This design was run with modified .lib files in place of the original ASAP7 PDK's. Gate delays, capacitances and power were changed (see the excerpt below), so these are not the results of the original ASAP7. The PDK's .lef, .gds and wire RC files are unchanged.

## src/rtl/polyphase_coeff_loader_pkg.sv

```systemverilog
// rtl/polyphase_coeff_loader_pkg.sv - shared constants and FSM encoding for the coefficient loader
package polyphase_coeff_loader_pkg;

    localparam int DEFAULT_NUMBER_TAPS = 32;
    localparam int DEFAULT_RATE_CHANGE = 8;
    localparam int COEFF_ADDR_WIDTH    = $clog2(DEFAULT_NUMBER_TAPS);
    localparam int PHASE_WIDTH         = $clog2(DEFAULT_RATE_CHANGE);

    localparam logic [1:0] ST_RUN   = 2'd0;
    localparam logic [1:0] ST_DRAIN = 2'd1;
    localparam logic [1:0] ST_LOAD  = 2'd2;
    localparam logic [1:0] ST_FLUSH = 2'd3;

    function automatic logic is_pow2(input int value);
        return (value > 0) && ((value & (value - 1)) == 0);
    endfunction

endpackage

```

## src/rtl/polyphase_coeff_loader_if.sv

```systemverilog
// rtl/polyphase_coeff_loader_if.sv - coefficient, sample and filter-monitor stream bundle
interface polyphase_coeff_loader_if #(
    parameter int DATA_IN_WIDTH     = 16,
    parameter int COEFFICIENT_WIDTH = 16
);
    logic [COEFFICIENT_WIDTH-1:0] s_coeff_tdata;
    logic                         s_coeff_tvalid;
    logic                         s_coeff_tready;
    logic                         s_coeff_tlast;

    logic [DATA_IN_WIDTH-1:0]     s_data_tdata;
    logic                         s_data_tvalid;
    logic                         s_data_tready;
    logic                         s_data_tlast;

    logic [DATA_IN_WIDTH-1:0]     m_data_tdata;
    logic                         m_data_tvalid;
    logic                         m_data_tready;
    logic                         m_data_tlast;

    logic                         filt_out_tvalid;
    logic                         filt_out_tready;
    logic                         filt_out_tlast;

    modport slave (
        input  s_coeff_tdata, s_coeff_tvalid, s_coeff_tlast,
        output s_coeff_tready,
        input  s_data_tdata, s_data_tvalid, s_data_tlast,
        output s_data_tready,
        output m_data_tdata, m_data_tvalid, m_data_tlast,
        input  m_data_tready,
        input  filt_out_tvalid, filt_out_tready, filt_out_tlast
    );

    modport master (
        output s_coeff_tdata, s_coeff_tvalid, s_coeff_tlast,
        input  s_coeff_tready,
        output s_data_tdata, s_data_tvalid, s_data_tlast,
        input  s_data_tready,
        input  m_data_tdata, m_data_tvalid, m_data_tlast,
        output m_data_tready,
        output filt_out_tvalid, filt_out_tready, filt_out_tlast
    );

endinterface

```

## src/rtl/polyphase_coeff_loader_stream_frame_tracker.sv

```systemverilog
// rtl/polyphase_coeff_loader_stream_frame_tracker.sv - tracks open input frame and samples still inside the filter
module stream_frame_tracker (
    input  logic aclk,
    input  logic reset,
    input  logic beat_accepted,
    input  logic beat_last,
    input  logic filt_done,
    output logic in_frame,
    output logic pending
);

    always_ff @(posedge aclk) begin
        if (reset) begin
            in_frame <= 1'b0;
            pending  <= 1'b0;
        end else begin
            if (beat_accepted) begin
                in_frame <= !beat_last;
            end
            // A new sample entering the filter outranks a frame leaving it.
            if (beat_accepted) begin
                pending <= 1'b1;
            end else if (filt_done) begin
                pending <= 1'b0;
            end
        end
    end

endmodule

```

## src/rtl/polyphase_coeff_loader.sv

```systemverilog
// rtl/polyphase_coeff_loader.sv - quiesces the sample path and streams a new prototype coefficient set into the filter
module polyphase_coeff_loader
    import polyphase_coeff_loader_pkg::*;
#(
    parameter int NUMBER_TAPS       = DEFAULT_NUMBER_TAPS,
    parameter int RATE_CHANGE       = DEFAULT_RATE_CHANGE,
    parameter int DATA_IN_WIDTH     = 16,
    parameter int COEFFICIENT_WIDTH = 16
) (
    input  logic                           aclk,
    input  logic                           reset,
    polyphase_coeff_loader_if.slave        bus,
    output logic                           coeffs_wren,
    output logic [$clog2(NUMBER_TAPS)-1:0] coeffs_addr,
    output logic [COEFFICIENT_WIDTH-1:0]   coeffs_wdata,
    output logic                           busy,
    output logic                           load_done,
    output logic                           load_error
);

    localparam int             AW        = $clog2(NUMBER_TAPS);
    localparam logic [AW-1:0]  LAST_ADDR = AW'(NUMBER_TAPS - 1);

    if (!is_pow2(RATE_CHANGE) || (NUMBER_TAPS % RATE_CHANGE) != 0) begin : g_bad_params
        $error("NUMBER_TAPS must be a multiple of a power-of-two RATE_CHANGE");
    end

    logic [1:0]               state;
    logic [1:0]               state_next;
    logic [AW-1:0]            cnt;
    logic                     in_frame;
    logic                     pending;
    logic                     pass;
    logic                     coeff_accept;
    logic                     load_beat;
    logic                     sample_accept;
    logic                     filt_done;
    logic                     at_last;
    logic                     finish_now;
    logic                     finish_err;
    logic                     finish_q;
    logic                     finish_err_q;
    logic [DATA_IN_WIDTH-1:0] sample_data;

    // In DRAIN the open frame may still complete, but no new frame is let in.
    assign pass          = (state == ST_RUN) || ((state == ST_DRAIN) && in_frame);
    assign sample_data   = bus.s_data_tdata;
    assign bus.m_data_tdata  = sample_data;
    assign bus.m_data_tlast  = bus.s_data_tlast;
    assign bus.m_data_tvalid = bus.s_data_tvalid & pass;
    assign bus.s_data_tready = bus.m_data_tready & pass;
    assign bus.s_coeff_tready = (state == ST_LOAD) || (state == ST_FLUSH);

    assign coeff_accept  = bus.s_coeff_tvalid & bus.s_coeff_tready;
    assign load_beat     = coeff_accept && (state == ST_LOAD);
    assign sample_accept = bus.m_data_tvalid & bus.m_data_tready;
    assign filt_done     = bus.filt_out_tvalid & bus.filt_out_tready & bus.filt_out_tlast;
    assign at_last       = (cnt == LAST_ADDR);
    assign busy          = (state != ST_RUN);

    stream_frame_tracker u_tracker (
        .aclk          (aclk),
        .reset         (reset),
        .beat_accepted (sample_accept),
        .beat_last     (bus.s_data_tlast),
        .filt_done     (filt_done),
        .in_frame      (in_frame),
        .pending       (pending)
    );

    always_comb begin
        state_next = state;
        finish_now = 1'b0;
        finish_err = 1'b0;
        case (state)
            ST_RUN: begin
                if (bus.s_coeff_tvalid) state_next = ST_DRAIN;
            end
            ST_DRAIN: begin
                if (!in_frame && !pending) state_next = ST_LOAD;
            end
            ST_LOAD: begin
                if (coeff_accept) begin
                    if (bus.s_coeff_tlast) begin
                        state_next = ST_RUN;
                        finish_now = 1'b1;
                        finish_err = !at_last;
                    end else if (at_last) begin
                        state_next = ST_FLUSH;
                    end
                end
            end
            default: begin
                if (coeff_accept && bus.s_coeff_tlast) begin
                    state_next = ST_RUN;
                    finish_now = 1'b1;
                    finish_err = 1'b1;
                end
            end
        endcase
    end

    // coeffs_addr is the linear prototype index: low PHASE bits pick the section.
    always_ff @(posedge aclk) begin
        if (reset) begin
            state        <= ST_RUN;
            cnt          <= '0;
            coeffs_wren  <= 1'b0;
            coeffs_addr  <= '0;
            coeffs_wdata <= '0;
            finish_q     <= 1'b0;
            finish_err_q <= 1'b0;
            load_done    <= 1'b0;
            load_error   <= 1'b0;
        end else begin
            state       <= state_next;
            coeffs_wren <= load_beat;
            if (load_beat) begin
                coeffs_addr  <= cnt;
                coeffs_wdata <= bus.s_coeff_tdata;
            end
            if (state != ST_LOAD) begin
                cnt <= '0;
            end else if (load_beat && !at_last) begin
                cnt <= cnt + AW'(1);
            end
            finish_q     <= finish_now;
            finish_err_q <= finish_err;
            load_done    <= finish_q;
            if (finish_q) load_error <= finish_err_q;
        end
    end

endmodule
```

## src/flat_wrapper.sv

```systemverilog
// flat-port wrapper written by rule: the top's interface ports become plain ports
module polyphase_coeff_loader_flat import polyphase_coeff_loader_pkg::*;
#(
    parameter int NUMBER_TAPS       = DEFAULT_NUMBER_TAPS,
    parameter int RATE_CHANGE       = DEFAULT_RATE_CHANGE,
    parameter int DATA_IN_WIDTH     = 16,
    parameter int COEFFICIENT_WIDTH = 16
)
  (aclk, reset, coeffs_wren, coeffs_addr, coeffs_wdata, busy, load_done, load_error, bus_s_coeff_tdata, bus_s_coeff_tvalid, bus_s_coeff_tlast, bus_s_coeff_tready, bus_s_data_tdata, bus_s_data_tvalid, bus_s_data_tlast, bus_s_data_tready, bus_m_data_tdata, bus_m_data_tvalid, bus_m_data_tlast, bus_m_data_tready, bus_filt_out_tvalid, bus_filt_out_tready, bus_filt_out_tlast);
  polyphase_coeff_loader_if #(.DATA_IN_WIDTH(DATA_IN_WIDTH), .COEFFICIENT_WIDTH(COEFFICIENT_WIDTH)) bus_i ();
  input  logic aclk;
  input  logic reset;
  output logic coeffs_wren;
  output logic [$clog2(NUMBER_TAPS)-1:0] coeffs_addr;
  output logic [COEFFICIENT_WIDTH-1:0] coeffs_wdata;
  output logic busy;
  output logic load_done;
  output logic load_error;
  input wire logic [$bits(bus_i.s_coeff_tdata)-1:0] bus_s_coeff_tdata;
  input wire logic [$bits(bus_i.s_coeff_tvalid)-1:0] bus_s_coeff_tvalid;
  input wire logic [$bits(bus_i.s_coeff_tlast)-1:0] bus_s_coeff_tlast;
  output wire logic [$bits(bus_i.s_coeff_tready)-1:0] bus_s_coeff_tready;
  input wire logic [$bits(bus_i.s_data_tdata)-1:0] bus_s_data_tdata;
  input wire logic [$bits(bus_i.s_data_tvalid)-1:0] bus_s_data_tvalid;
  input wire logic [$bits(bus_i.s_data_tlast)-1:0] bus_s_data_tlast;
  output wire logic [$bits(bus_i.s_data_tready)-1:0] bus_s_data_tready;
  output wire logic [$bits(bus_i.m_data_tdata)-1:0] bus_m_data_tdata;
  output wire logic [$bits(bus_i.m_data_tvalid)-1:0] bus_m_data_tvalid;
  output wire logic [$bits(bus_i.m_data_tlast)-1:0] bus_m_data_tlast;
  input wire logic [$bits(bus_i.m_data_tready)-1:0] bus_m_data_tready;
  input wire logic [$bits(bus_i.filt_out_tvalid)-1:0] bus_filt_out_tvalid;
  input wire logic [$bits(bus_i.filt_out_tready)-1:0] bus_filt_out_tready;
  input wire logic [$bits(bus_i.filt_out_tlast)-1:0] bus_filt_out_tlast;
  assign bus_i.s_coeff_tdata = bus_s_coeff_tdata;
  assign bus_i.s_coeff_tvalid = bus_s_coeff_tvalid;
  assign bus_i.s_coeff_tlast = bus_s_coeff_tlast;
  assign bus_s_coeff_tready = bus_i.s_coeff_tready;
  assign bus_i.s_data_tdata = bus_s_data_tdata;
  assign bus_i.s_data_tvalid = bus_s_data_tvalid;
  assign bus_i.s_data_tlast = bus_s_data_tlast;
  assign bus_s_data_tready = bus_i.s_data_tready;
  assign bus_m_data_tdata = bus_i.m_data_tdata;
  assign bus_m_data_tvalid = bus_i.m_data_tvalid;
  assign bus_m_data_tlast = bus_i.m_data_tlast;
  assign bus_i.m_data_tready = bus_m_data_tready;
  assign bus_i.filt_out_tvalid = bus_filt_out_tvalid;
  assign bus_i.filt_out_tready = bus_filt_out_tready;
  assign bus_i.filt_out_tlast = bus_filt_out_tlast;
  polyphase_coeff_loader #(.NUMBER_TAPS(NUMBER_TAPS), .RATE_CHANGE(RATE_CHANGE), .DATA_IN_WIDTH(DATA_IN_WIDTH), .COEFFICIENT_WIDTH(COEFFICIENT_WIDTH)) u_core (.aclk(aclk), .reset(reset), .bus(bus_i), .coeffs_wren(coeffs_wren), .coeffs_addr(coeffs_addr), .coeffs_wdata(coeffs_wdata), .busy(busy), .load_done(load_done), .load_error(load_error));
endmodule
```

## config.mk

```make
export PLATFORM = asap7
export DESIGN_NAME = polyphase_coeff_loader_flat
export DESIGN_NICKNAME = d
export VERILOG_FILES = /design/src/rtl/polyphase_coeff_loader_pkg.sv /design/src/rtl/polyphase_coeff_loader_if.sv /design/src/rtl/polyphase_coeff_loader_stream_frame_tracker.sv /design/src/rtl/polyphase_coeff_loader.sv /design/src/flat_wrapper.sv
export SDC_FILE = /design/constraint.sdc
export NUM_CORES = 1
export LEC_CHECK = 0
export ABC_AREA = 1
export BUFFER_PORTS_ARGS = -buffer_cell BUFx2_ASAP7_75t_R
export CELL_PAD_IN_SITES_DETAIL_PLACEMENT = 1
export CELL_PAD_IN_SITES_GLOBAL_PLACEMENT = 2
export CORE_MARGIN = 1
export CORE_UTILIZATION = 29
export CORNER = TC
export DETAILED_ROUTE_END_ITERATION = 12
export GPL_TIMING_DRIVEN = 0
export PLACE_DENSITY_LB_ADDON = 0.1
export SYNTH_ARGS = -nofsm -noshare
export SYNTH_HDL_FRONTEND = slang
export SYNTH_HIERARCHICAL = 1
export SYNTH_MINIMUM_KEEP_SIZE = 0
export SYNTH_SLANG_ARGS = --single-unit
export TC_NLDM_LIB_FILES = /design/modified/asap7sc7p5t_AO_RVT_TT_nldm_211120.lib /design/modified/asap7sc7p5t_INVBUF_RVT_TT_nldm_220122.lib /design/modified/asap7sc7p5t_OA_RVT_TT_nldm_211120.lib /design/modified/asap7sc7p5t_SIMPLE_RVT_TT_nldm_211120.lib /design/modified/asap7sc7p5t_SEQ_RVT_TT_nldm_220123.lib
```

## constraint.sdc

```tcl
# times in ps, capacitances in fF
create_clock -name aclk -period 370 [get_ports aclk]
set_input_delay 18.5 -clock aclk [delete_from_list [all_inputs] [get_ports aclk]]
set_output_delay 18.5 -clock aclk [all_outputs]
set_load 0.5 [all_outputs]
```

## asap7_excerpts/config.mk

```make
# Excerpt of asap7/config.mk
# A value set with ?= is a default, which the design's own settings replace.
export DONT_USE_CELLS          = *x1p*_ASAP7* *xp*_ASAP7*
export DONT_USE_CELLS          += SDF* ICG*
export PLACE_DENSITY ?= 0.60
export MIN_ROUTING_LAYER       ?= M2
export MIN_CLK_ROUTING_LAYER   ?= M4
export MAX_ROUTING_LAYER       ?= M7
```

## asap7_excerpts/tech.lef

```lef
# Excerpt of asap7/lef/asap7_tech_1x_201209.lef
LAYER M1
  TYPE ROUTING ;
  DIRECTION VERTICAL ;
  PITCH 0.036 ;
  WIDTH 0.018 ;
END M1
LAYER M2
  TYPE ROUTING ;
  DIRECTION HORIZONTAL ;
  WIDTH 0.018 ;
  PITCH 0.045 0.036 ;
END M2
LAYER M3
  TYPE ROUTING ;
  DIRECTION VERTICAL ;
  PITCH 0.036 ;
  WIDTH 0.018 ;
END M3
LAYER M4
  TYPE ROUTING ;
  DIRECTION HORIZONTAL ;
  PITCH 0.048 ;
  WIDTH 0.024 ;
END M4
LAYER M5
  TYPE ROUTING ;
  DIRECTION VERTICAL ;
  PITCH 0.048 ;
  WIDTH 0.024 ;
END M5
LAYER M6
  TYPE ROUTING ;
  DIRECTION HORIZONTAL ;
  PITCH 0.064 ;
  WIDTH 0.032 ;
END M6
LAYER M7
  TYPE ROUTING ;
  DIRECTION VERTICAL ;
  PITCH 0.064 ;
  WIDTH 0.032 ;
  TYPE ROUTING ;
  DIRECTION VERTICAL ;
END M7
# Excerpt of asap7/lef/asap7sc7p5t_28_R_1x_220121a.lef
SITE asap7sc7p5t
  CLASS CORE ;
  SIZE 0.054 BY 0.270 ;
END asap7sc7p5t
```

## asap7_excerpts/setRC.tcl

```tcl
# Excerpt of asap7/setRC.tcl
# Resistance in kohm and capacitance in fF, per um of wire. Final timing uses extracted values instead.
set_layer_rc -layer M2 -resistance 4.62311E-02 -capacitance 1.84542E-01
set_layer_rc -layer M3 -resistance 3.63251E-02 -capacitance 1.53955E-01
set_layer_rc -layer M4 -resistance 2.03083E-02 -capacitance 1.89434E-01
set_layer_rc -layer M5 -resistance 1.93005E-02 -capacitance 1.71593E-01
set_layer_rc -layer M6 -resistance 1.18619E-02 -capacitance 1.76146E-01
set_layer_rc -layer M7 -resistance 1.25311E-02 -capacitance 1.47030E-01
set_wire_rc -signal -resistance 3.23151E-02 -capacitance 1.73323E-01
set_wire_rc -clock -resistance 5.13971E-02 -capacitance 1.44549E-01
```

## asap7_excerpts/modified/cells.lib

```liberty
/* modified .lib (not the original values) */
/* An excerpt, not the whole library; the values are the modified ones that the flow read. It holds,
   for a selection of cell families, the type with the most total area after synthesis of the first
   run. Some cells of the worst setup path after synthesis of the first run are included. Some of
   that path's arcs have their delay table, with only the index points near the path's slews and
   loads. Further tables are examples, with their first few index points only. All files have the
   units and conditions of the first. Other cells, attributes and tables are omitted. */
/* /design/modified/asap7sc7p5t_AO_RVT_TT_nldm_211120.lib (modified) */
library (asap7sc7p5t_AO_RVT_TT_nldm_211120) {
  delay_model : table_lookup;
  capacitive_load_unit (1,ff);
  leakage_power_unit : "1pW";
  time_unit : "1ps";
  voltage_unit : "1V";
  nom_voltage : 0.7;
  lu_table_template (delay_template_7x7_x1) {
    variable_1 : input_net_transition;
    variable_2 : total_output_net_capacitance;
  }
  cell (AOI21x1_ASAP7_75t_R) {
    area : 0.11664;
    leakage_power () {
      value : 99.028;
    }
    pin (Y) {
      direction : output;
      function : "(!A1 * !B) + (!A2 * !B)";
      timing () {
        related_pin : "A1";
        timing_sense : negative_unate;
        timing_type : combinational;
        cell_rise (delay_template_7x7_x1) {
          index_1 ("5, 10");
          index_2 ("0.36, 0.72, 1.44");
          values ( \
            "11.0201, 13.0811, 17.041", \
            "12.7023, 14.7436, 18.7273" \
          );
        }
      }
    }
    pin (A1) {
      direction : input;
      capacitance : 1.2794;
      rise_capacitance : 1.26365;
      fall_capacitance : 1.2794;
    }
    pin (A2) {
      direction : input;
      capacitance : 1.10778;
      rise_capacitance : 1.10778;
      fall_capacitance : 1.10683;
    }
    pin (B) {
      direction : input;
      capacitance : 1.30453;
      rise_capacitance : 1.30453;
      fall_capacitance : 1.30226;
    }
  }
}
/* /design/modified/asap7sc7p5t_INVBUF_RVT_TT_nldm_220122.lib (modified) */
library (asap7sc7p5t_INVBUF_RVT_TT_nldm_211120) {
  lu_table_template (delay_template_7x7_x1) {
    variable_1 : input_net_transition;
    variable_2 : total_output_net_capacitance;
  }
  cell (BUFx12f_ASAP7_75t_R) {
    area : 0.26244;
    pin (Y) {
      direction : output;
      function : "A";
      timing () {
        related_pin : "A";
        timing_sense : positive_unate;
        timing_type : combinational;
        cell_fall (delay_template_7x7_x1) {
          index_1 ("40, 80, 160");
          index_2 ("11.52, 23.04");
          values ( \
            "43.5361, 49.3915", \
            "55.67, 61.7887", \
            "72.2402, 78.9321" \
          );
        }
      }
    }
    pin (A) {
      direction : input;
      capacitance : 1.92116;
      rise_capacitance : 1.92116;
      fall_capacitance : 1.91996;
    }
  }
  cell (BUFx2_ASAP7_75t_R) {
    area : 0.0729;
    leakage_power () {
      value : 55.9347;
    }
    pin (Y) {
      direction : output;
      function : "A";
    }
    pin (A) {
      direction : input;
      capacitance : 0.438109;
      rise_capacitance : 0.438109;
      fall_capacitance : 0.438069;
    }
  }
  cell (INVx11_ASAP7_75t_R) {
    area : 0.18954;
    pin (Y) {
      direction : output;
      function : "!A";
      timing () {
        related_pin : "A";
        timing_sense : negative_unate;
        timing_type : combinational;
        cell_rise (delay_template_7x7_x1) {
          index_1 ("20, 40, 80");
          index_2 ("5.76, 11.52, 23.04");
          values ( \
            "12.5374, 16.2834, 22.0588", \
            "16.5809, 21.7281, 29.4974", \
            "21.966, 29.195, 39.9694" \
          );
        }
      }
    }
    pin (A) {
      direction : input;
      capacitance : 6.20617;
      rise_capacitance : 6.20617;
      fall_capacitance : 6.19914;
    }
  }
  cell (INVx1_ASAP7_75t_R) {
    area : 0.04374;
    leakage_power () {
      value : 34.788;
    }
    pin (Y) {
      direction : output;
      function : "!A";
    }
    pin (A) {
      direction : input;
      capacitance : 0.607529;
      rise_capacitance : 0.607529;
      fall_capacitance : 0.607254;
    }
  }
}
/* /design/modified/asap7sc7p5t_OA_RVT_TT_nldm_211120.lib (modified) */
library (asap7sc7p5t_OA_RVT_TT_nldm_211120) {
  lu_table_template (delay_template_7x7_x1) {
    variable_1 : input_net_transition;
    variable_2 : total_output_net_capacitance;
  }
  power_lut_template (power_template_7x7_x1) {
    variable_1 : input_transition_time;
    variable_2 : total_output_net_capacitance;
  }
  cell (OA21x2_ASAP7_75t_R) {
    area : 0.10206;
    leakage_power () {
      value : 145.814;
    }
    pin (Y) {
      direction : output;
      function : "(A1 * B) + (A2 * B)";
      timing () {
        related_pin : "A1";
        timing_sense : positive_unate;
        timing_type : combinational;
        cell_rise (delay_template_7x7_x1) {
          index_1 ("5, 10");
          index_2 ("1.44, 2.88");
          values ( \
            "34.0765, 40.0346", \
            "36.5336, 42.4876" \
          );
        }
      }
      internal_power () {
        related_pin : "B";
        when : "(!A1 * A2)";
        rise_power (power_template_7x7_x1) {
          index_1 ("5, 10, 20");
          index_2 ("1.44, 2.88");
          values ( \
            "0.157901, 0.165532", \
            "0.154535, 0.161936", \
            "0.150731, 0.154157" \
          );
        }
      }
    }
    pin (A1) {
      direction : input;
      capacitance : 0.471481;
      rise_capacitance : 0.465073;
      fall_capacitance : 0.471481;
    }
    pin (A2) {
      direction : input;
      capacitance : 0.497157;
      rise_capacitance : 0.496335;
      fall_capacitance : 0.497157;
    }
    pin (B) {
      direction : input;
      capacitance : 0.486756;
      rise_capacitance : 0.486756;
      fall_capacitance : 0.480344;
    }
  }
}
/* /design/modified/asap7sc7p5t_SIMPLE_RVT_TT_nldm_211120.lib (modified) */
library (asap7sc7p5t_SIMPLE_RVT_TT_nldm_211120) {
  lu_table_template (delay_template_7x7_x1) {
    variable_1 : input_net_transition;
    variable_2 : total_output_net_capacitance;
  }
  power_lut_template (power_template_7x7_x1) {
    variable_1 : input_transition_time;
    variable_2 : total_output_net_capacitance;
  }
  cell (AND3x4_ASAP7_75t_R) {
    area : 0.20412;
    leakage_power () {
      value : 141.121;
    }
    pin (Y) {
      direction : output;
      function : "(A * B * C)";
      timing () {
        related_pin : "A";
        timing_sense : positive_unate;
        timing_type : combinational;
        cell_rise (delay_template_7x7_x1) {
          index_1 ("10, 20");
          index_2 ("2.88, 5.76");
          values ( \
            "36.4426, 41.9746", \
            "40.3758, 46.0935" \
          );
        }
      }
      timing () {
        related_pin : "B";
        timing_sense : positive_unate;
        timing_type : combinational;
        cell_rise (delay_template_7x7_x1) {
          index_1 ("10, 20, 40");
          index_2 ("2.88, 5.76");
          values ( \
            "38.8351, 44.5866", \
            "42.2615, 47.9911", \
            "48.2656, 54.0168" \
          );
        }
      }
    }
    pin (A) {
      direction : input;
      capacitance : 0.885471;
      rise_capacitance : 0.884211;
      fall_capacitance : 0.885471;
    }
    pin (B) {
      direction : input;
      capacitance : 0.84803;
      rise_capacitance : 0.84803;
      fall_capacitance : 0.815571;
    }
    pin (C) {
      direction : input;
      capacitance : 0.876464;
      rise_capacitance : 0.876464;
      fall_capacitance : 0.843062;
    }
  }
  cell (NAND2x1_ASAP7_75t_R) {
    area : 0.08748;
    leakage_power () {
      value : 38.3189;
    }
    pin (Y) {
      direction : output;
      function : "(!A) + (!B)";
      timing () {
        related_pin : "A";
        timing_sense : negative_unate;
        timing_type : combinational;
        cell_rise (delay_template_7x7_x1) {
          index_1 ("5, 10");
          index_2 ("0.72, 1.44");
          values ( \
            "15.877, 20.4122", \
            "18.5015, 23.1856" \
          );
        }
      }
    }
    pin (A) {
      direction : input;
      capacitance : 0.980281;
      rise_capacitance : 0.980281;
      fall_capacitance : 0.944431;
    }
    pin (B) {
      direction : input;
      capacitance : 0.980428;
      rise_capacitance : 0.978955;
      fall_capacitance : 0.980428;
    }
  }
  cell (NOR2x1_ASAP7_75t_R) {
    area : 0.08748;
    leakage_power () {
      value : 43.4933;
    }
    pin (Y) {
      direction : output;
      function : "(!A * !B)";
      internal_power () {
        related_pin : "B";
        rise_power (power_template_7x7_x1) {
          index_1 ("5, 10");
          index_2 ("0.72, 1.44, 2.88");
          values ( \
            "0.25317, 0.258132, 0.261697", \
            "0.245144, 0.252778, 0.254896" \
          );
        }
      }
    }
    pin (A) {
      direction : input;
      capacitance : 0.89121;
      rise_capacitance : 0.857731;
      fall_capacitance : 0.89121;
    }
    pin (B) {
      direction : input;
      capacitance : 0.90529;
      rise_capacitance : 0.90529;
      fall_capacitance : 0.903092;
    }
  }
  cell (NOR2x2_ASAP7_75t_R) {
    area : 0.1458;
    pin (Y) {
      direction : output;
      function : "(!A * !B)";
      timing () {
        related_pin : "B";
        timing_sense : negative_unate;
        timing_type : combinational;
        cell_fall (delay_template_7x7_x1) {
          index_1 ("20, 40, 80");
          index_2 ("1.44, 2.88, 5.76");
          values ( \
            "15.9351, 20.1758, 27.0224", \
            "20.8144, 26.651, 35.5628", \
            "27.4809, 35.2948, 47.6331" \
          );
        }
      }
    }
    pin (A) {
      direction : input;
      capacitance : 1.7184;
      rise_capacitance : 1.65775;
      fall_capacitance : 1.7184;
    }
    pin (B) {
      direction : input;
      capacitance : 1.82524;
      rise_capacitance : 1.82524;
      fall_capacitance : 1.81873;
    }
  }
  cell (OR4x1_ASAP7_75t_R) {
    area : 0.10206;
    leakage_power () {
      value : 61.2906;
    }
    pin (Y) {
      direction : output;
      function : "(A) + (B) + (C) + (D)";
      timing () {
        related_pin : "A";
        timing_sense : positive_unate;
        timing_type : combinational;
        cell_rise (delay_template_7x7_x1) {
          index_1 ("5, 10, 20");
          index_2 ("0.72, 1.44, 2.88");
          values ( \
            "20.1098, 24.6777, 33.3539", \
            "22.6352, 27.1815, 35.8658", \
            "26.9784, 31.5274, 40.223" \
          );
        }
      }
    }
    pin (A) {
      direction : input;
      capacitance : 0.602137;
      rise_capacitance : 0.602137;
      fall_capacitance : 0.598423;
    }
    pin (B) {
      direction : input;
      capacitance : 0.557374;
      rise_capacitance : 0.546485;
      fall_capacitance : 0.557374;
    }
    pin (C) {
      direction : input;
      capacitance : 0.553255;
      rise_capacitance : 0.542399;
      fall_capacitance : 0.553255;
    }
    pin (D) {
      direction : input;
      capacitance : 0.572904;
      rise_capacitance : 0.56034;
      fall_capacitance : 0.572904;
    }
  }
}
/* /design/modified/asap7sc7p5t_SEQ_RVT_TT_nldm_220123.lib (modified) */
library (asap7sc7p5t_SEQ_RVT_TT_nldm_220123) {
  lu_table_template (delay_template_7x7) {
    variable_1 : input_net_transition;
    variable_2 : total_output_net_capacitance;
  }
  power_lut_template (passive_power_template_7x1) {
    variable_1 : input_transition_time;
  }
  cell (DFFHQNx1_ASAP7_75t_R) {
    area : 0.2916;
    leakage_power () {
      value : 176.897;
    }
    pin (QN) {
      direction : output;
      function : "IQN";
      timing () {
        related_pin : "CLK";
        timing_sense : non_unate;
        timing_type : rising_edge;
        cell_fall (delay_template_7x7) {
          index_1 ("5, 10");
          index_2 ("1.44, 2.88");
          values ( \
            "73.9185, 86.0596", \
            "76.4551, 88.5973" \
          );
        }
      }
    }
    pin (CLK) {
      direction : input;
      capacitance : 0.488978;
      rise_capacitance : 0.488701;
      fall_capacitance : 0.488978;
      internal_power () {
        when : "(!D * !QN)";
        fall_power (passive_power_template_7x1) {
          index_1 ("5, 10");
          values ( \
            "0.56236, 0.558997" \
          );
        }
      }
    }
    pin (D) {
      direction : input;
      capacitance : 0.575587;
      rise_capacitance : 0.575587;
      fall_capacitance : 0.572377;
    }
    ff (IQN,IQNN) {
      clocked_on : "CLK";
      next_state : "!D";
    }
  }
}
```

(results with the modified .lib)
Word-level counts from Yosys, hierarchy flattened
Index checks and enable logic that the tools add are counted.
Storage, ports and cells
  register bits: 35
Cells by class
  add/sub/neg operators: 1
  equal/unequal tests: 9
  muxes and demuxes: 16
  bitwise operators: 6
  reduce and logical (&&, ||, !) cells: 18
Operators with widths (count)
  2-bit 2-to-1 mux: 6
  1-bit 2-to-1 mux: 7
  1-bit AND: 6
  2-bit inequality test (second input constant): 3
  2-bit one-hot mux with 3 select lines: 1
  5-bit by 1-bit adder with 5-bit output (second input constant): 1
  5-bit equality test (second input constant): 1
  1-bit logical AND: 5
  5-bit AND reduction: 1
  2-bit equality test (second input constant): 2
  1-bit logical NOT: 4
  1-bit one-hot mux with 2 select lines: 2
  2-bit nonzero test: 2
  4-bit nonzero test: 1
  2-bit OR reduction: 2
  3-bit by 2-bit inequality test with 1-bit output (second input constant): 1
  2-bit by 1-bit equality test with 1-bit output (second input constant): 1
  2-bit logical NOT: 1
  1-bit logical OR: 2
  2-bit by 1-bit inequality test with 1-bit output (second input constant): 1

Logic depth before layout (Yosys ltp)
Gate-level depths: netlist of the first run.
  depth after elaboration: 6
  depth in mapped cells: 7

Cells and area by module
The synthesis of the first run kept the hierarchy.
By module, submodules not included
  polyphase_coeff_loader: times used 1, cells each 202, area each 25.092 µm²
  stream_frame_tracker: times used 1, cells each 11, area each 1.298 µm²

Least setup slack after synthesis of the first run
OpenSTA, ideal clock, no wires.
  path kind: register to register
  from: register u_core.state[1]
  to: register u_core.cnt[3]
  setup time: 30.7 ps
  arrival: 283.8 ps
  data required time: 339.3 ps
  slack: 55.5 ps
  cell stages (with the launch flop): 8
  path buffers: 2
  period minus slack after synthesis: 314.5 ps
  cell sequence: DFFHQNx1 BUFx12f INVx11 AND3x4 BUFx6f AND3x4 NOR2x2 NOR2x2
Between the ends
  longest elaborated chain between the ends: 5
RTL lines
  from (decl): line polyphase_coeff_loader.sv:28  | logic [1:0] state;
  from (signal assigned): line polyphase_coeff_loader.sv:116  | state <= state_next;
  2-bit equality test: line polyphase_coeff_loader.sv:52  | assign bus.s_coeff_tready = (state == ST_LOAD) || (state == ST_FLUSH);
  1-bit logical OR (*): line polyphase_coeff_loader.sv:52
  net bus_s_coeff_tready: line flat_wrapper.sv:22  | output wire logic [$bits(bus_i.s_coeff_tready)-1:0] bus_s_coeff_tready;
  1-bit AND (*): line polyphase_coeff_loader.sv:54  | assign coeff_accept = bus.s_coeff_tvalid & bus.s_coeff_tready;
  1-bit logical AND (*): line polyphase_coeff_loader.sv:55  | assign load_beat = coeff_accept && (state == ST_LOAD);
  1-bit logical AND (*): line polyphase_coeff_loader.sv:124  | end else if (load_beat && !at_last) begin
  to (signal assigned): line polyphase_coeff_loader.sv:125  | cnt <= cnt + AW'(1);
  to (decl): line polyphase_coeff_loader.sv:30  | logic [AW-1:0] cnt;
The timed path passes the listed nets; every way through them passes the cells marked *.
A chain may end at the register's enable or synchronous reset.

Worst setup path in the final report of the first run
  from: register u_core.state[1]
  to: output port bus_m_data_tvalid
Between the ends
  longest elaborated chain between the ends: 4
RTL lines
  2-bit by 1-bit equality test with 1-bit output: line polyphase_coeff_loader.sv:46  | assign pass = (state == ST_RUN) || ((state == ST_DRAIN) && in_frame);
  1-bit logical AND: line polyphase_coeff_loader.sv:46
  1-bit logical OR (*): line polyphase_coeff_loader.sv:46
  1-bit AND (*): line polyphase_coeff_loader.sv:50  | assign bus.m_data_tvalid = bus.s_data_tvalid & pass;
  to (decl): line flat_wrapper.sv:28  | output wire logic [$bits(bus_i.m_data_tvalid)-1:0] bus_m_data_tvalid;
Every way passes the cells marked *; elsewhere a longest branch is shown, timed or not.

Cells and area after synthesis of the first run, for the excerpt's cell types
Instances and area
  DFFHQNx1: count 35, area of all instances 10.206 µm²
  OA21x2: count 38, area of all instances 3.878 µm²
  NOR2x1: count 20, area of all instances 1.750 µm²
  INVx1: count 38, area of all instances 1.662 µm²
  BUFx2: count 19, area of all instances 1.385 µm²
  AOI21x1: count 8, area of all instances 0.933 µm²
  BUFx12f: count 3, area of all instances 0.787 µm²
  NAND2x1: count 8, area of all instances 0.700 µm²
  AND3x4: count 2, area of all instances 0.408 µm²
  NOR2x2: count 2, area of all instances 0.292 µm²
  INVx11: count 1, area of all instances 0.190 µm²
  OR4x1: count 1, area of all instances 0.102 µm²
  types not in the excerpt (14): count 38, area of all instances 4.097 µm²
  total: count 213, area of all instances 26.390 µm²

Worst setup path after synthesis of the first run, arc by arc
OpenSTA, ideal clock, no wires.
Launch
  path kind: register to register
  launch clock arrival: 0.0 ps
Arcs
  DFFHQNx1: arc CLK to QN, edge in and out rise to fall, input slew 0.0 ps, fanout 1, output load 1.92 fF, arc delay 75.4 ps
  BUFx12f: arc A to Y, edge in and out fall to fall, input slew 41.3 ps, fanout 9, output load 13.22 fF, arc delay 44.8 ps
  INVx11: arc A to Y, edge in and out fall to rise, input slew 20.8 ps, fanout 6, output load 5.10 fF, arc delay 12.3 ps
  AND3x4: arc A to Y, edge in and out rise to rise, input slew 12.9 ps, fanout 4, output load 5.25 fF, arc delay 42.2 ps
  BUFx6f: arc A to Y, edge in and out rise to rise, input slew 27.0 ps, fanout 10, output load 5.57 fF, arc delay 34.4 ps
  AND3x4: arc B to Y, edge in and out rise to rise, input slew 18.8 ps, fanout 2, output load 2.87 fF, arc delay 41.8 ps
  NOR2x2: arc B to Y, edge in and out rise to fall, input slew 20.0 ps, fanout 1, output load 1.72 fF, arc delay 16.8 ps
  NOR2x2: arc A to Y, edge in and out fall to rise, input slew 24.1 ps, fanout 1, output load 0.58 fF, arc delay 16.1 ps
End of the path
  arrival: 283.8 ps
  data required time: 339.3 ps
  slack: 55.5 ps

(results with the modified .lib)
==> summary.md, run 1 <==
| Metric | Value |
|---|---|
| Outcome | `finished, final reports clean` |
| Core Region | `89.8 sq um` |
| Ant. Diodes | `0` |
| Critical path class | `reg -> out` |
| Wirelength per Cell | `1.48 um` |
| # setup viols final | `0` |
| Final WL | `570 um` |
| Gate count after technology mapping | `213` |
| Vias in the first global route | `2188` |
| Clock power frac | `0.307` |
| Min cycle time layout | `336 ps` |
| Synth warn | `34` |
| FP Rows | `35` |
| Starting density of the core | `0.294` |
| 1st-iter DRT viols | `28` |
| Die area | `133 sq um` |
| P_sw | `between 0.09 and 0.1 mW` |
| Clock root cell | `BUFx2` |
| Drt first pass iters | `4` |
| Flop pwr share | `0.345` |
| Worst Hold Class | `in -> reg` |
| Share of cells above drive strength 1 | `0.576` |
| CTS Buf Count | `5` |
| Longest Clk Path Bufs | `2` |
| Nets@finish | `between 300 and 400` |
| Final Hold Vio Count | `0` |
| Pleak | `20.7 nW` |
| Wire length on M3 | `241 um` |
| Detail Route Antenna Nets | `0` |
| Via count | `slightly below 2000` |
| Clock Skew | `6.78 ps` |
| # resized after CTS | `0` |
| Syn_nets | `255` |
| Sequential area share after synthesis | `0.387` |
| Critical-path cell list | `BUFx12f > OA21x2 > AND2x2 > BUFx2` |
| Port buffer count | `69` |
| Power density over cell area | `between 10000 and 15000 nW/um^2` |
| Wl on M2 | `248 um` |
| Gr usage total | `0.0545` |
| CTS tree | `done` |
| Synth-to-Final Area Change | `37.3%` |
| Worst skew pair latency | `77 ps` |
| Max Cap Viol | `0` |
| I/O pin cnt | `87` |
| Comb pwr share | `0.347` |
| First-pass GRT wire length | `943 um` |
| CTS Sinks | `35` |
| Remaining Overflow, GRT | `0` |
| Synth Register Bits | `35` |
| # DRC | `0` |
| Setup TNS | `0 ps` |
| Startpoint types | `flop` |
| Routability cong. | `0.516` |
| Chip width | `11.5 um` |
| M4 routed WL | `~40 um` |
| Clock transition at path regs | `50 ps` |
| Top Layer Used | `M5` |
| Slew @ Worst Pin | `67.2 ps` |
| Worst path arrival time | `317 ps` |
| PnR Total Power | `0.384 mW` |
| Crit-path max FO | `9` |
| Slew HR | `0.790` |
| VDD IR max | `0.00364 V` |
| Die Height | `roughly 12 um` |
| CP max stage delay | `just under 100 ps` |
| Flop2flop setup slack | `36 ps` |
| Fmax | `2980 MHz` |
| Number of distinct library cells after synthesis | `26` |
| DP Wirelength | `between 400 and 500 um` |
| H-tree depth | `2` |
| Crit path capture type | `output pin` |
| Fin crit share | `0.908` |
| Fill count | `613` |
| Final number of max-transition violations | `0` |
| Via density per instance | `between 5 and 6` |
| Post-synthesis cell area | `about 26 sq um` |
| RSZ-0062 raised after global routing | `no` |
| CP required | `352 ps` |
| Slowest cell on crit path | `DFFHQNx1` |
| Largest net degree at the start of global routing | `12` |
| Syn avg cell area | `0.124 sq um` |
| Sw Share | `0.251` |
| Cell Int Power | `approximately 0.29 mW` |
power groups by stage:
stage	clock (mW)	combinational (mW)	sequential, mW
floorplan	0	0.0914	0.138
global placement	0	0.128	0.138
detailed placement	0	0.128	0.138
CTS	0.120	0.135	0.133
global route	0.123	0.141	0.133
finish	0.118	0.133	0.133
per-stage QoR:
| stage | instances | instance area [sq um] | worst slack (ps) | utilization | hold WS (ps) |
|---|---|---|---|---|---|
| global route | 384 | 36.2 | 18.7 | 0.403 | 3.54 |
| CTS | 384 | 36.2 | 30.1 | 0.403 | 4.06 |
| finish | 384 | 36.2 | 34.2 | 0.403 | 6.21 |
| floorplan | 213 | 26.4 | 55.5 | - | 14.9 |
| detailed placement | 352 | 33.5 | 38.2 | 0.373 | 49.0 |
| global placement | 352 | 33.5 | 37.3 | 0.373 | 48.0 |
worst max-delay path: cells and delay by family, from the launching register on:
kind,cells,cell delay (ps)
flip-flops,1,98
AND/OR/NAND/NOR,1,30
buffers and inverters,2,67
AO/OA/AOI/OAI,1,44
sequential cells by signal (all words and copies together) (netlist names):
register and count:
u_core/coeffs_addr 5, u_core/finish_q 1, u_core/u_tracker/in_frame 1, u_core/load_error 1, u_core/coeffs_wdata 16, u_core/u_tracker/pending 1, u_core/coeffs_wren 1, u_core/cnt 5
u_core/state 2, u_core/finish_err_q 1, u_core/load_done 1
final cells by class:
type                    instances  area (sq um)  area share
multi-input cells             108          11.2       0.310
flip-flops and latches         35          10.2       0.282
repair buffers                 93          6.78       0.187
plain buffers                  28          2.87      0.0793
inverters                      42          2.08      0.0575
well taps                      70          2.04      0.0563
clock buffers                   7         0.948      0.0262
clock inverters                 1        0.0729     0.00201
path summary, 6_finish.rpt:
path / end / startpoint / depth (start not counted)
max: bus_m_data_tvalid / u_core/state[1] / 4
min: u_core/state[0] / reset / 4
max reg2reg: u_core/cnt[3] / u_core/state[1] / 7
min reg2reg: u_core/coeffs_addr[1] / u_core/coeffs_addr[1] / 1
cell usage after synthesis:
| library cell | instances | area [sq um] |
|---|---|---|
| INVx1 | 38 | 1.66 |
| OA21x2 | 38 | 3.88 |
| DFFHQNx1 | 35 | 10.2 |
| NOR2x1 | 20 | 1.75 |
| BUFx2 | 19 | 1.39 |
| AOI21x1 | 8 | 0.933 |
| NAND2x1 | 8 | 0.700 |
| AO21x1 | 7 | 0.612 |
| OAI21x1 | 7 | 0.816 |
| AND2x2 | 4 | 0.350 |
| AND3x1 | 4 | 0.350 |
| BUFx12f | 3 | 0.787 |
| BUFx3 | 3 | 0.262 |
| BUFx6f | 3 | 0.437 |
| AND3x4 | 2 | 0.408 |
| AOI211x1 | 2 | 0.350 |
| NOR2x2 | 2 | 0.292 |
| NOR3x1 | 2 | 0.321 |
| INVx11 | 1 | 0.190 |
| INVx2 | 1 | 0.0583 |
| INVx3 | 1 | 0.0729 |
| INVx5 | 1 | 0.102 |
| NAND3x1 | 1 | 0.160 |
| OA211x2 | 1 | 0.117 |
| OR2x2 | 1 | 0.0875 |
| OR4x1 | 1 | 0.102 |
logic make-up (layout without fill, tap and decap cells):
logic type	Yosys count	after routing	share of synthesized area
buffers and inverters	70	171	0.188
AOI/OAI and AO/OA	63	63	0.254
and+or+nand+nor	45	45	0.171
DFF	35	35	0.387
routing by layer:
layer / track usage / up-vias
M4: 0.0251 / 50
M7: 0 / -
M5: 0.0257 / 0
M3: 0.102 / 93
M1: - / 845
M6: 0 / 0
M2: 0.115 / 978
cells in the final DEF (no fill, tap or decap), drive strengths merged:
cell type	count
BUF	128
INV	43
OA21	38
DFFHQN	35
NOR2	22
NAND2	8
AOI21	8
AO21	7
OAI21	7
AND3	6
AND2	4
NOR3	2
AOI211	2
OA211	1
OR2	1
OR4	1
NAND3	1
repair_timing:
action	CTS	global route
hold endpoints to repair	25	0
setup buffers	0	0
endpoints found under the setup margin	0	0
hold buffers	24	0
Note: power is estimated with default switching activity, not from simulation.
==> run 2: changes to the inputs <==
--- a/config.mk
+++ b/config.mk
@@ -15,6 +15,7 @@
 export DETAILED_ROUTE_END_ITERATION = 12
 export GPL_TIMING_DRIVEN = 0
 export PLACE_DENSITY_LB_ADDON = 0.1
+export REMOVE_ABC_BUFFERS = 1
 export SYNTH_ARGS = -nofsm -noshare
 export SYNTH_HDL_FRONTEND = slang
 export SYNTH_HIERARCHICAL = 1
(results with the modified .lib)
==> run 2 against run 1 <==
Routed wire length is 4.9% lower. Combinational power down 14%. Maximum frequency shrank 4.5%. Critical path depth is 1 higher. Final area down 11%. Critical path type is now reg -> reg.
==> summary.md, run 2 (synthesis results as in run 1) <==
| Metric | Value |
|---|---|
| DP Wirelength | `387 um (was 449 um)` |
| FP Rows | `35 (unchanged)` |
| First-pass GRT wire length | `880 um (was 943 um)` |
| 1st-iter DRT viols | `32 (was 28)` |
| Via density per instance | `5.27 (was 5.12)` |
| CTS Sinks | `35 (unchanged)` |
| VDD IR max | `0.00184 V (was 0.00364 V)` |
| Max Cap Viol | `0 (unchanged)` |
| Chip width | `11.5 um (unchanged)` |
| Pleak | `18.6 nW (was 20.7 nW)` |
| Clock root cell | `BUFx2 (unchanged)` |
| Startpoint types | `flop (unchanged)` |
| Outcome | `finished, final reports clean (unchanged)` |
| CTS Buf Count | `5 (unchanged)` |
| Clock transition at path regs | `49 ps (was 50 ps)` |
| Worst path arrival time | `409 ps (was 317 ps)` |
| RSZ-0062 raised after global routing | `no (unchanged)` |
| Layout Cells excl Fill | `345 (was 384)` |
| Routability cong. | `0.487 (was 0.516)` |
| Share of cells above drive strength 1 | `0.527 (was 0.576)` |
| # setup viols final | `0 (unchanged)` |
| Die area | `133 sq um (unchanged)` |
| Worst skew pair latency | `78 ps (was 77 ps)` |
| Worst hold stages | `3 (was 4)` |
| Top flop regs | `u_core/coeffs_wdata x16, u_core/cnt x5, u_core/coeffs_addr x5 (unchanged)` |
| Fin crit share | `0.950 (was 0.908)` |
| Drt first pass iters | `2 (was 4)` |
| Reg with most FFs | `u_core/coeffs_wdata (unchanged)` |
| Placed instance count | `309 (was 352)` |
| Port buffer count | `54 (was 69)` |
| Via count | `1817 (was 1966)` |
| Core Region | `89.8 sq um (unchanged)` |
| I/O pin cnt | `87 (unchanged)` |
| Vias in the first global route | `1961 (was 2188)` |
| Slew @ Worst Pin | `154 ps (was 67.2 ps)` |
| Critical path class | `reg -> reg (was reg -> out)` |
| Longest Clk Path Bufs | `2 (unchanged)` |
| Gr usage total | `0.0514 (was 0.0545)` |
| Power density over cell area | `9960 nW/um^2 (was 10600 nW/um^2)` |
| Final setup margin | `18.6 ps (was 34.2 ps)` |
| Die Height | `11.5 um (unchanged)` |
| Largest net degree at the start of global routing | `23 (was 12)` |
| Slew HR | `0.517 (was 0.790)` |
| Remaining Overflow, GRT | `0 (unchanged)` |
| Worst Hold Class | `in -> reg (unchanged)` |
| RR Endpoint | `u_core/coeffs_wdata[13] (was u_core/cnt[3])` |
| Min cycle time layout | `351 ps (was 336 ps)` |
| Crit path capture type | `flop (was output pin)` |
| Flop2flop setup slack | `19 ps (was 36 ps)` |
| Final Hold Vio Count | `0 (unchanged)` |
| R2R cell count | `5 (was 7)` |
| Final WL | `542 um (was 570 um)` |
| CP required | `427 ps (was 352 ps)` |
| # DRC | `0 (unchanged)` |
| Worst r2r src | `u_core/state[1] (unchanged)` |
| Final number of max-transition violations | `0 (unchanged)` |
| Ant. Diodes | `0 (unchanged)` |
| Clock Skew | `8.48 ps (was 6.78 ps)` |
| Fill count | `603 (was 613)` |
| Nets@finish | `316 (was 355)` |
| Hold EP | `u_core/coeffs_wren (was u_core/state[0])` |
| Commonest non-fill, non-tap cells in the layout | `BUFx2, INVx1, OA21x2 (unchanged)` |
| Fmax | `2850 MHz (was 2980 MHz)` |
| Commonest non-fill, non-tap cell in the layout | `BUFx2 (unchanged)` |
| Detail Route Antenna Nets | `0 (unchanged)` |
| Dpl ws | `-48.6 ps (was 38.2 ps)` |
| Crit-path max FO | `22 (was 9)` |
| Starting density of the core | `0.294 (unchanged)` |
| Flip-flop count of the largest register after layout | `16 (unchanged)` |
| CTS tree | `done (unchanged)` |
| Synth-to-Final Area Change | `22.9% (was 37.3%)` |
| Hold Crit Start | `bus_s_coeff_tvalid (was reset)` |
| H-tree depth | `2 (unchanged)` |
| Wirelength per Cell | `1.57 um (was 1.48 um)` |
-- run 2: changes by cell type in the layout (fill, tap and decap cells not counted), sizes merged --
cell | previous run | this run
BUF | 128 | 88
INV | 43 | 44
-- run 2: report_power, final --
part | switching, mW | leakage, nW | internal (mW)
logic | 0.0477 | 12.3 | 0.0671
clock network | 0.0408 | 0.304 | 0.0318
registers | 0.00694 | 6.04 | 0.129
-- run 2: cell type report --
cell class | count | area [sq um] | share of cell area
Timing Repair Buffer | 82 | 6.15 | 0.190
Clock buffer | 6 | 0.452 | 0.0139
Tap cell | 70 | 2.04 | 0.0629
Clock inverter | 2 | 0.160 | 0.00495
Inverter | 42 | 2.10 | 0.0647
Multi-Input combinational cell | 108 | 11.3 | 0.348
Sequential cell | 35 | 10.2 | 0.316
-- run 2: stage by stage --
stage	cell area, sq um	hold WS, ps	TNS, ps	utilization	power (mW)
floorplan	23.5	10.8	-86.7	-	0.206
global placement	29.5	37.0	-897	0.328	0.241
detailed placement	29.5	37.0	-797	0.328	0.240
CTS	32.4	2.29	0	0.360	0.326
global route	32.4	3.33	0	0.361	0.335
finish	32.4	5.54	0	0.361	0.323
-- run 2: layer usage --
layer | global-route usage | wire length (um)
M6 | 0.00757 | 8
M5 | 0.0211 | 39
M2 | 0.111 | 233
M3 | 0.0884 | 216
M4 | 0.0296 | 44
M7 | 0 | 0
-- run 2: critical path: stages (launching register included) --
cell and delay [ps]:
DFFHQNx2 126, INVx11 18, AND3x4 60, INVx6 36, OA21x2 49, OA21x2 37
-- run 2: how the worst max path moves through the flow --
| stage | start | endpoint | slack, ps |
|---|---|---|---|
| floorplan | u_core/state[1] | u_core/cnt[3] | -15 |
| global placement | u_core/state[1] | u_core/cnt[3] | -53 |
| detailed placement | u_core/state[1] | u_core/cnt[3] | -49 |
| CTS | u_core/state[1] | u_core/cnt[3] | 7 |
| global route | u_core/state[1] | u_core/cnt[1] | 3 |
| finish | u_core/state[1] | u_core/coeffs_wdata[13] | 19 |
-- run 2: repair_timing --
item	in CTS	in global routing
endpoints found under the hold margin	25	0
setup buffers	4	0
hold buffers	24	0
resized for setup	2	2
setup endpoints to repair	25	1
==> run 3: changes to the inputs <==
--- a/config.mk
+++ b/config.mk
@@ -5,12 +5,11 @@
 export SDC_FILE = /design/constraint.sdc
 export NUM_CORES = 1
 export LEC_CHECK = 0
-export ABC_AREA = 1
 export BUFFER_PORTS_ARGS = -buffer_cell BUFx2_ASAP7_75t_R
 export CELL_PAD_IN_SITES_DETAIL_PLACEMENT = 1
 export CELL_PAD_IN_SITES_GLOBAL_PLACEMENT = 2
 export CORE_MARGIN = 1
-export CORE_UTILIZATION = 29
+export CORE_UTILIZATION = 28
 export CORNER = TC
 export DETAILED_ROUTE_END_ITERATION = 12
 export GPL_TIMING_DRIVEN = 0
==> constraint.sdc (replaced) <==
# times in ps, capacitances in fF
create_clock -name aclk -period 370 [get_ports aclk]
set_input_delay 37 -clock aclk [delete_from_list [all_inputs] [get_ports aclk]]
set_output_delay 37 -clock aclk [all_outputs]
set_load 0.5 [all_outputs]
(results with the modified .lib)
==> run 3 against run 2 <==
Routed wire length shrank 8.5%. Final area shrank 15%. Register-to-register slack lost 6 ps. Global-route usage shrank 0.45 points. Area after synthesis shrank 4.5%. Clock skew shrank 0.88 ps. Die area shrank 0.88%. Critical path type unchanged.
==> summary.md, run 3 <==
| Metric | Value |
|---|---|
| Hold EP | `u_core/coeffs_wren (unchanged)` |
| Fin crit share | `0.967 (was 0.950)` |
| Largest net degree at the start of global routing | `27 (was 23)` |
| Ys async rst share | `0 (unchanged)` |
| Chip width | `11.5 um (about the same)` |
| CTS Sinks | `35 (unchanged)` |
| Share of cells above drive strength 1 | `0.567 (was 0.527)` |
| Crit-path max FO | `26 (was 22)` |
| Commonest cells in the netlist | `DFFHQNx1, BUFx2, INVx1, OA211x2, OR2x2 (was INVx1, OA21x2, DFFHQNx1, NOR2x1, BUFx2)` |
| Post-synthesis cell area | `25.2 sq um (was 26.4 sq um)` |
| Post-route design area | `27.6 sq um (was 32.4 sq um)` |
| # DRC | `0 (unchanged)` |
| Slew @ Worst Pin | `145 ps (was 154 ps)` |
| Top flop regs | `u_core/coeffs_wdata x16, u_core/cnt x5, u_core/coeffs_addr x5 (unchanged)` |
| Longest Clk Path Bufs | `2 (unchanged)` |
| Clock transition at path regs | `47 ps (was 49 ps)` |
| Worst path arrival time | `440 ps (was 409 ps)` |
| Die area | `132 sq um (was 133 sq um)` |
| Synth-to-Final Area Change | `9.66% (was 22.9%)` |
| Sw Share | `0.249 (was 0.295)` |
| Routability cong. | `0.498 (was 0.487)` |
| Max Cap Viol | `0 (unchanged)` |
| Gate count after technology mapping | `208 (was 213)` |
| Ranking of synthesized cells by area | `DFFHQNx1, OA211x2, BUFx2, OR2x2, INVx1 (was DFFHQNx1, OA21x2, NOR2x1, INVx1, BUFx2)` |
| Fmax | `2790 MHz (was 2850 MHz)` |
| Sequential area share after synthesis | `0.405 (was 0.387)` |
| Commonest non-fill, non-tap cell in the layout | `BUFx2 (unchanged)` |
| Clock Skew | `7.60 ps (was 8.48 ps)` |
| CTS tree | `done (unchanged)` |
| Synth warn | `34 (unchanged)` |
| First-pass GRT wire length | `798 um (was 880 um)` |
| Port buffer count | `54 (unchanged)` |
| Reg with most FFs | `u_core/coeffs_wdata (unchanged)` |
| Outcome | `finished, final reports clean (unchanged)` |
| Remaining Overflow, GRT | `0 (unchanged)` |
| Fraction of post-synthesis cell area in the top cell type by area | `0.405 (was 0.387)` |
| Commonest non-fill, non-tap cells in the layout | `BUFx2, DFFHQNx1, INVx1 (was BUFx2, INVx1, OA21x2)` |
| Flip-flop count of the largest register after layout | `16 (unchanged)` |
| Power density over cell area | `8810 nW/um^2 (was 9960 nW/um^2)` |
| Comb pwr share | `0.197 (was 0.355)` |
| 1st-iter DRT viols | `32 (unchanged)` |
| Wl on M2 | `197 um (was 233 um)` |
| Starting density of the core | `0.291 (was 0.294)` |
| Hold Crit Start | `bus_s_coeff_tvalid (unchanged)` |
| I/O pin cnt | `87 (unchanged)` |
| Worst skew pair latency | `78 ps (about the same)` |
| VDD IR max | `0.00165 V (was 0.00184 V)` |
| Synth Register Bits | `35 (unchanged)` |
| Final Hold Vio Count | `0 (unchanged)` |
| Startpoint types | `flop (unchanged)` |
| Final WL | `496 um (was 542 um)` |
| RR Endpoint | `u_core/cnt[0] (was u_core/coeffs_wdata[13])` |
| Drt first pass iters | `3 (was 2)` |
| Vias in the first global route | `1711 (was 1961)` |
| Gr usage total | `0.0469 (was 0.0514)` |
| Fill count | `528 (was 603)` |
| # setup viols final | `0 (unchanged)` |
| Worst Hold Class | `in -> reg (unchanged)` |
| M4 routed WL | `38 um (was 44 um)` |
| Pleak | `17.0 nW (was 18.6 nW)` |
| P_sw | `0.0607 mW (was 0.0954 mW)` |
| Min cycle time layout | `358 ps (was 351 ps)` |
| Core Region | `86.8 sq um (was 89.8 sq um)` |
| Slew HR | `0.547 (was 0.517)` |
| Flop2flop setup slack | `12 ps (was 19 ps)` |
| Detail Route Antenna Nets | `0 (unchanged)` |
| Critical path class | `reg -> reg (unchanged)` |
| Clock power frac | `0.294 (was 0.225)` |
| Die Height | `11.5 um (about the same)` |
| Top-count cell post-synth | `DFFHQNx1` |
| Layout Utilization | `0.319 (was 0.361)` |
| CP required | `452 ps (was 427 ps)` |
| Via count | `1601 (was 1817)` |
| Yosys top cell by area | `DFFHQNx1 (unchanged)` |
| Final number of max-transition violations | `0 (unchanged)` |
| Nets@finish | `265 (was 316)` |
| Cell Int Power | `0.183 mW (was 0.228 mW)` |
| CTS Buf Count | `5 (unchanged)` |
| Via density per instance | `5.48 (was 5.27)` |
| H-tree depth | `2 (unchanged)` |
| Crit path capture type | `flop (unchanged)` |
| Main synth FF type | `DFFHQNx1 (unchanged)` |
| Syn avg cell area | `0.121 sq um (was 0.124 sq um)` |
| R2R cell count | `3 (was 5)` |
| Dpl cell area | `26.3 sq um (was 29.5 sq um)` |
| Clock root cell | `BUFx2 (unchanged)` |
| FP Rows | `34 (was 35)` |
| Wirelength per Cell | `1.70 um (was 1.57 um)` |
| Ant. Diodes | `0 (unchanged)` |
| DP Wirelength | `356 um (was 387 um)` |
| RSZ-0062 raised after global routing | `yes (was no)` |
| Worst r2r src | `u_core/state[1] (unchanged)` |
| Flop pwr share | `0.508 (was 0.420)` |
| Number of distinct library cells after synthesis | `27 (was 26)` |
| Wire length on M3 | `209 um (was 216 um)` |
| Worst hold stages | `3 (unchanged)` |
## run 3: cell types whose count changed in the layout (fill, tap and decap cells not counted), sizes merged, moves of 17 or more
cell   before  now
NOR2       22    2
OA211       1   26
OA21       38    2
BUF        88   68
OR2         1   18
## run 3: kinds of logic (layout without fill, tap and decap cells)
family          count (synthesis)  count (layout)  share of synthesized area
compound gates                 35              35                      0.164
simple gates                   49              49                      0.176
flops                          35              35                      0.405
buf+inv                        89             105                      0.255
## run 3: through the flow
stage	hold WS [ps]	std cells	power [mW]	setup WS [ps]	TNS, ps
after floorplan	30.6	154	0.151	10.5	0
after global placement	73.5	276	0.173	-26.5	-542
after detailed placement	72.1	276	0.173	-26.2	-530
after CTS	11.1	288	0.242	-0.883	-0.883
after global routing	8.08	292	0.253	-0.372	-0.372
final	13.8	292	0.243	12.2	0
## run 3: layout make-up
type / instances / area (sq um) / area share
Sequential cell: 35 / 10.2 / 0.370
Multi-Input combinational cell: 84 / 8.62 / 0.312
Timing Repair Buffer: 62 / 4.58 / 0.166
Tap cell: 68 / 1.98 / 0.0717
Inverter: 35 / 1.62 / 0.0585
Clock buffer: 6 / 0.452 / 0.0164
Clock inverter: 2 / 0.160 / 0.00580
## run 3: critical path: stages, from the launching register on
cell and delay [ps]:
DFFHQNx2 118, OR3x4 119, OR3x1 60, OA211x2 63
## run 3: how the worst max path moves through the flow
stage	startpoint	endpoint	slack, ps	cells past startpoint
CTS	u_core/state[1]	u_core/cnt[0]	-0.9	3
detailed placement	u_core/state[1]	u_core/coeffs_wdata[14]	-26	3
global route	u_core/state[0]	u_core/cnt[0]	-0.4	4
global placement	u_core/state[1]	u_core/coeffs_wdata[9]	-27	3
finish	u_core/state[1]	u_core/cnt[0]	12	3
floorplan	u_core/state[0]	u_core/cnt[0]	11	4
## run 3: routing by layer
| metal | GRT usage | vias up | part of all wire |
|---|---|---|---|
| M7 | 0 | - | 0 |
| M6 | 0.00804 | 0 | 0.020 |
| M5 | 0.0202 | 14 | 0.081 |
| M4 | 0.0265 | 57 | 0.077 |
| M3 | 0.0882 | 77 | 0.42 |
| M2 | 0.0917 | 806 | 0.40 |
| M1 | - | 647 | - |
## run 3: repair_timing
action	4_1_cts	5_1_grt
resized for setup	4	0
endpoints found under the setup margin	27	19
endpoints found under the hold margin	5	0
hold buffers	4	0
setup buffers	0	4
pin swaps	1	0
## run 3: power by group through the flow
stage          clock (mW)  sequential, mW  combinational [mW]
2_1_floorplan           0           0.129              0.0225
3_3_place_gp            0           0.129              0.0433
3_5_place_dp            0           0.129              0.0437
4_1_cts            0.0733           0.124              0.0447
5_1_grt            0.0776           0.124              0.0513
6_report           0.0716           0.124              0.0481
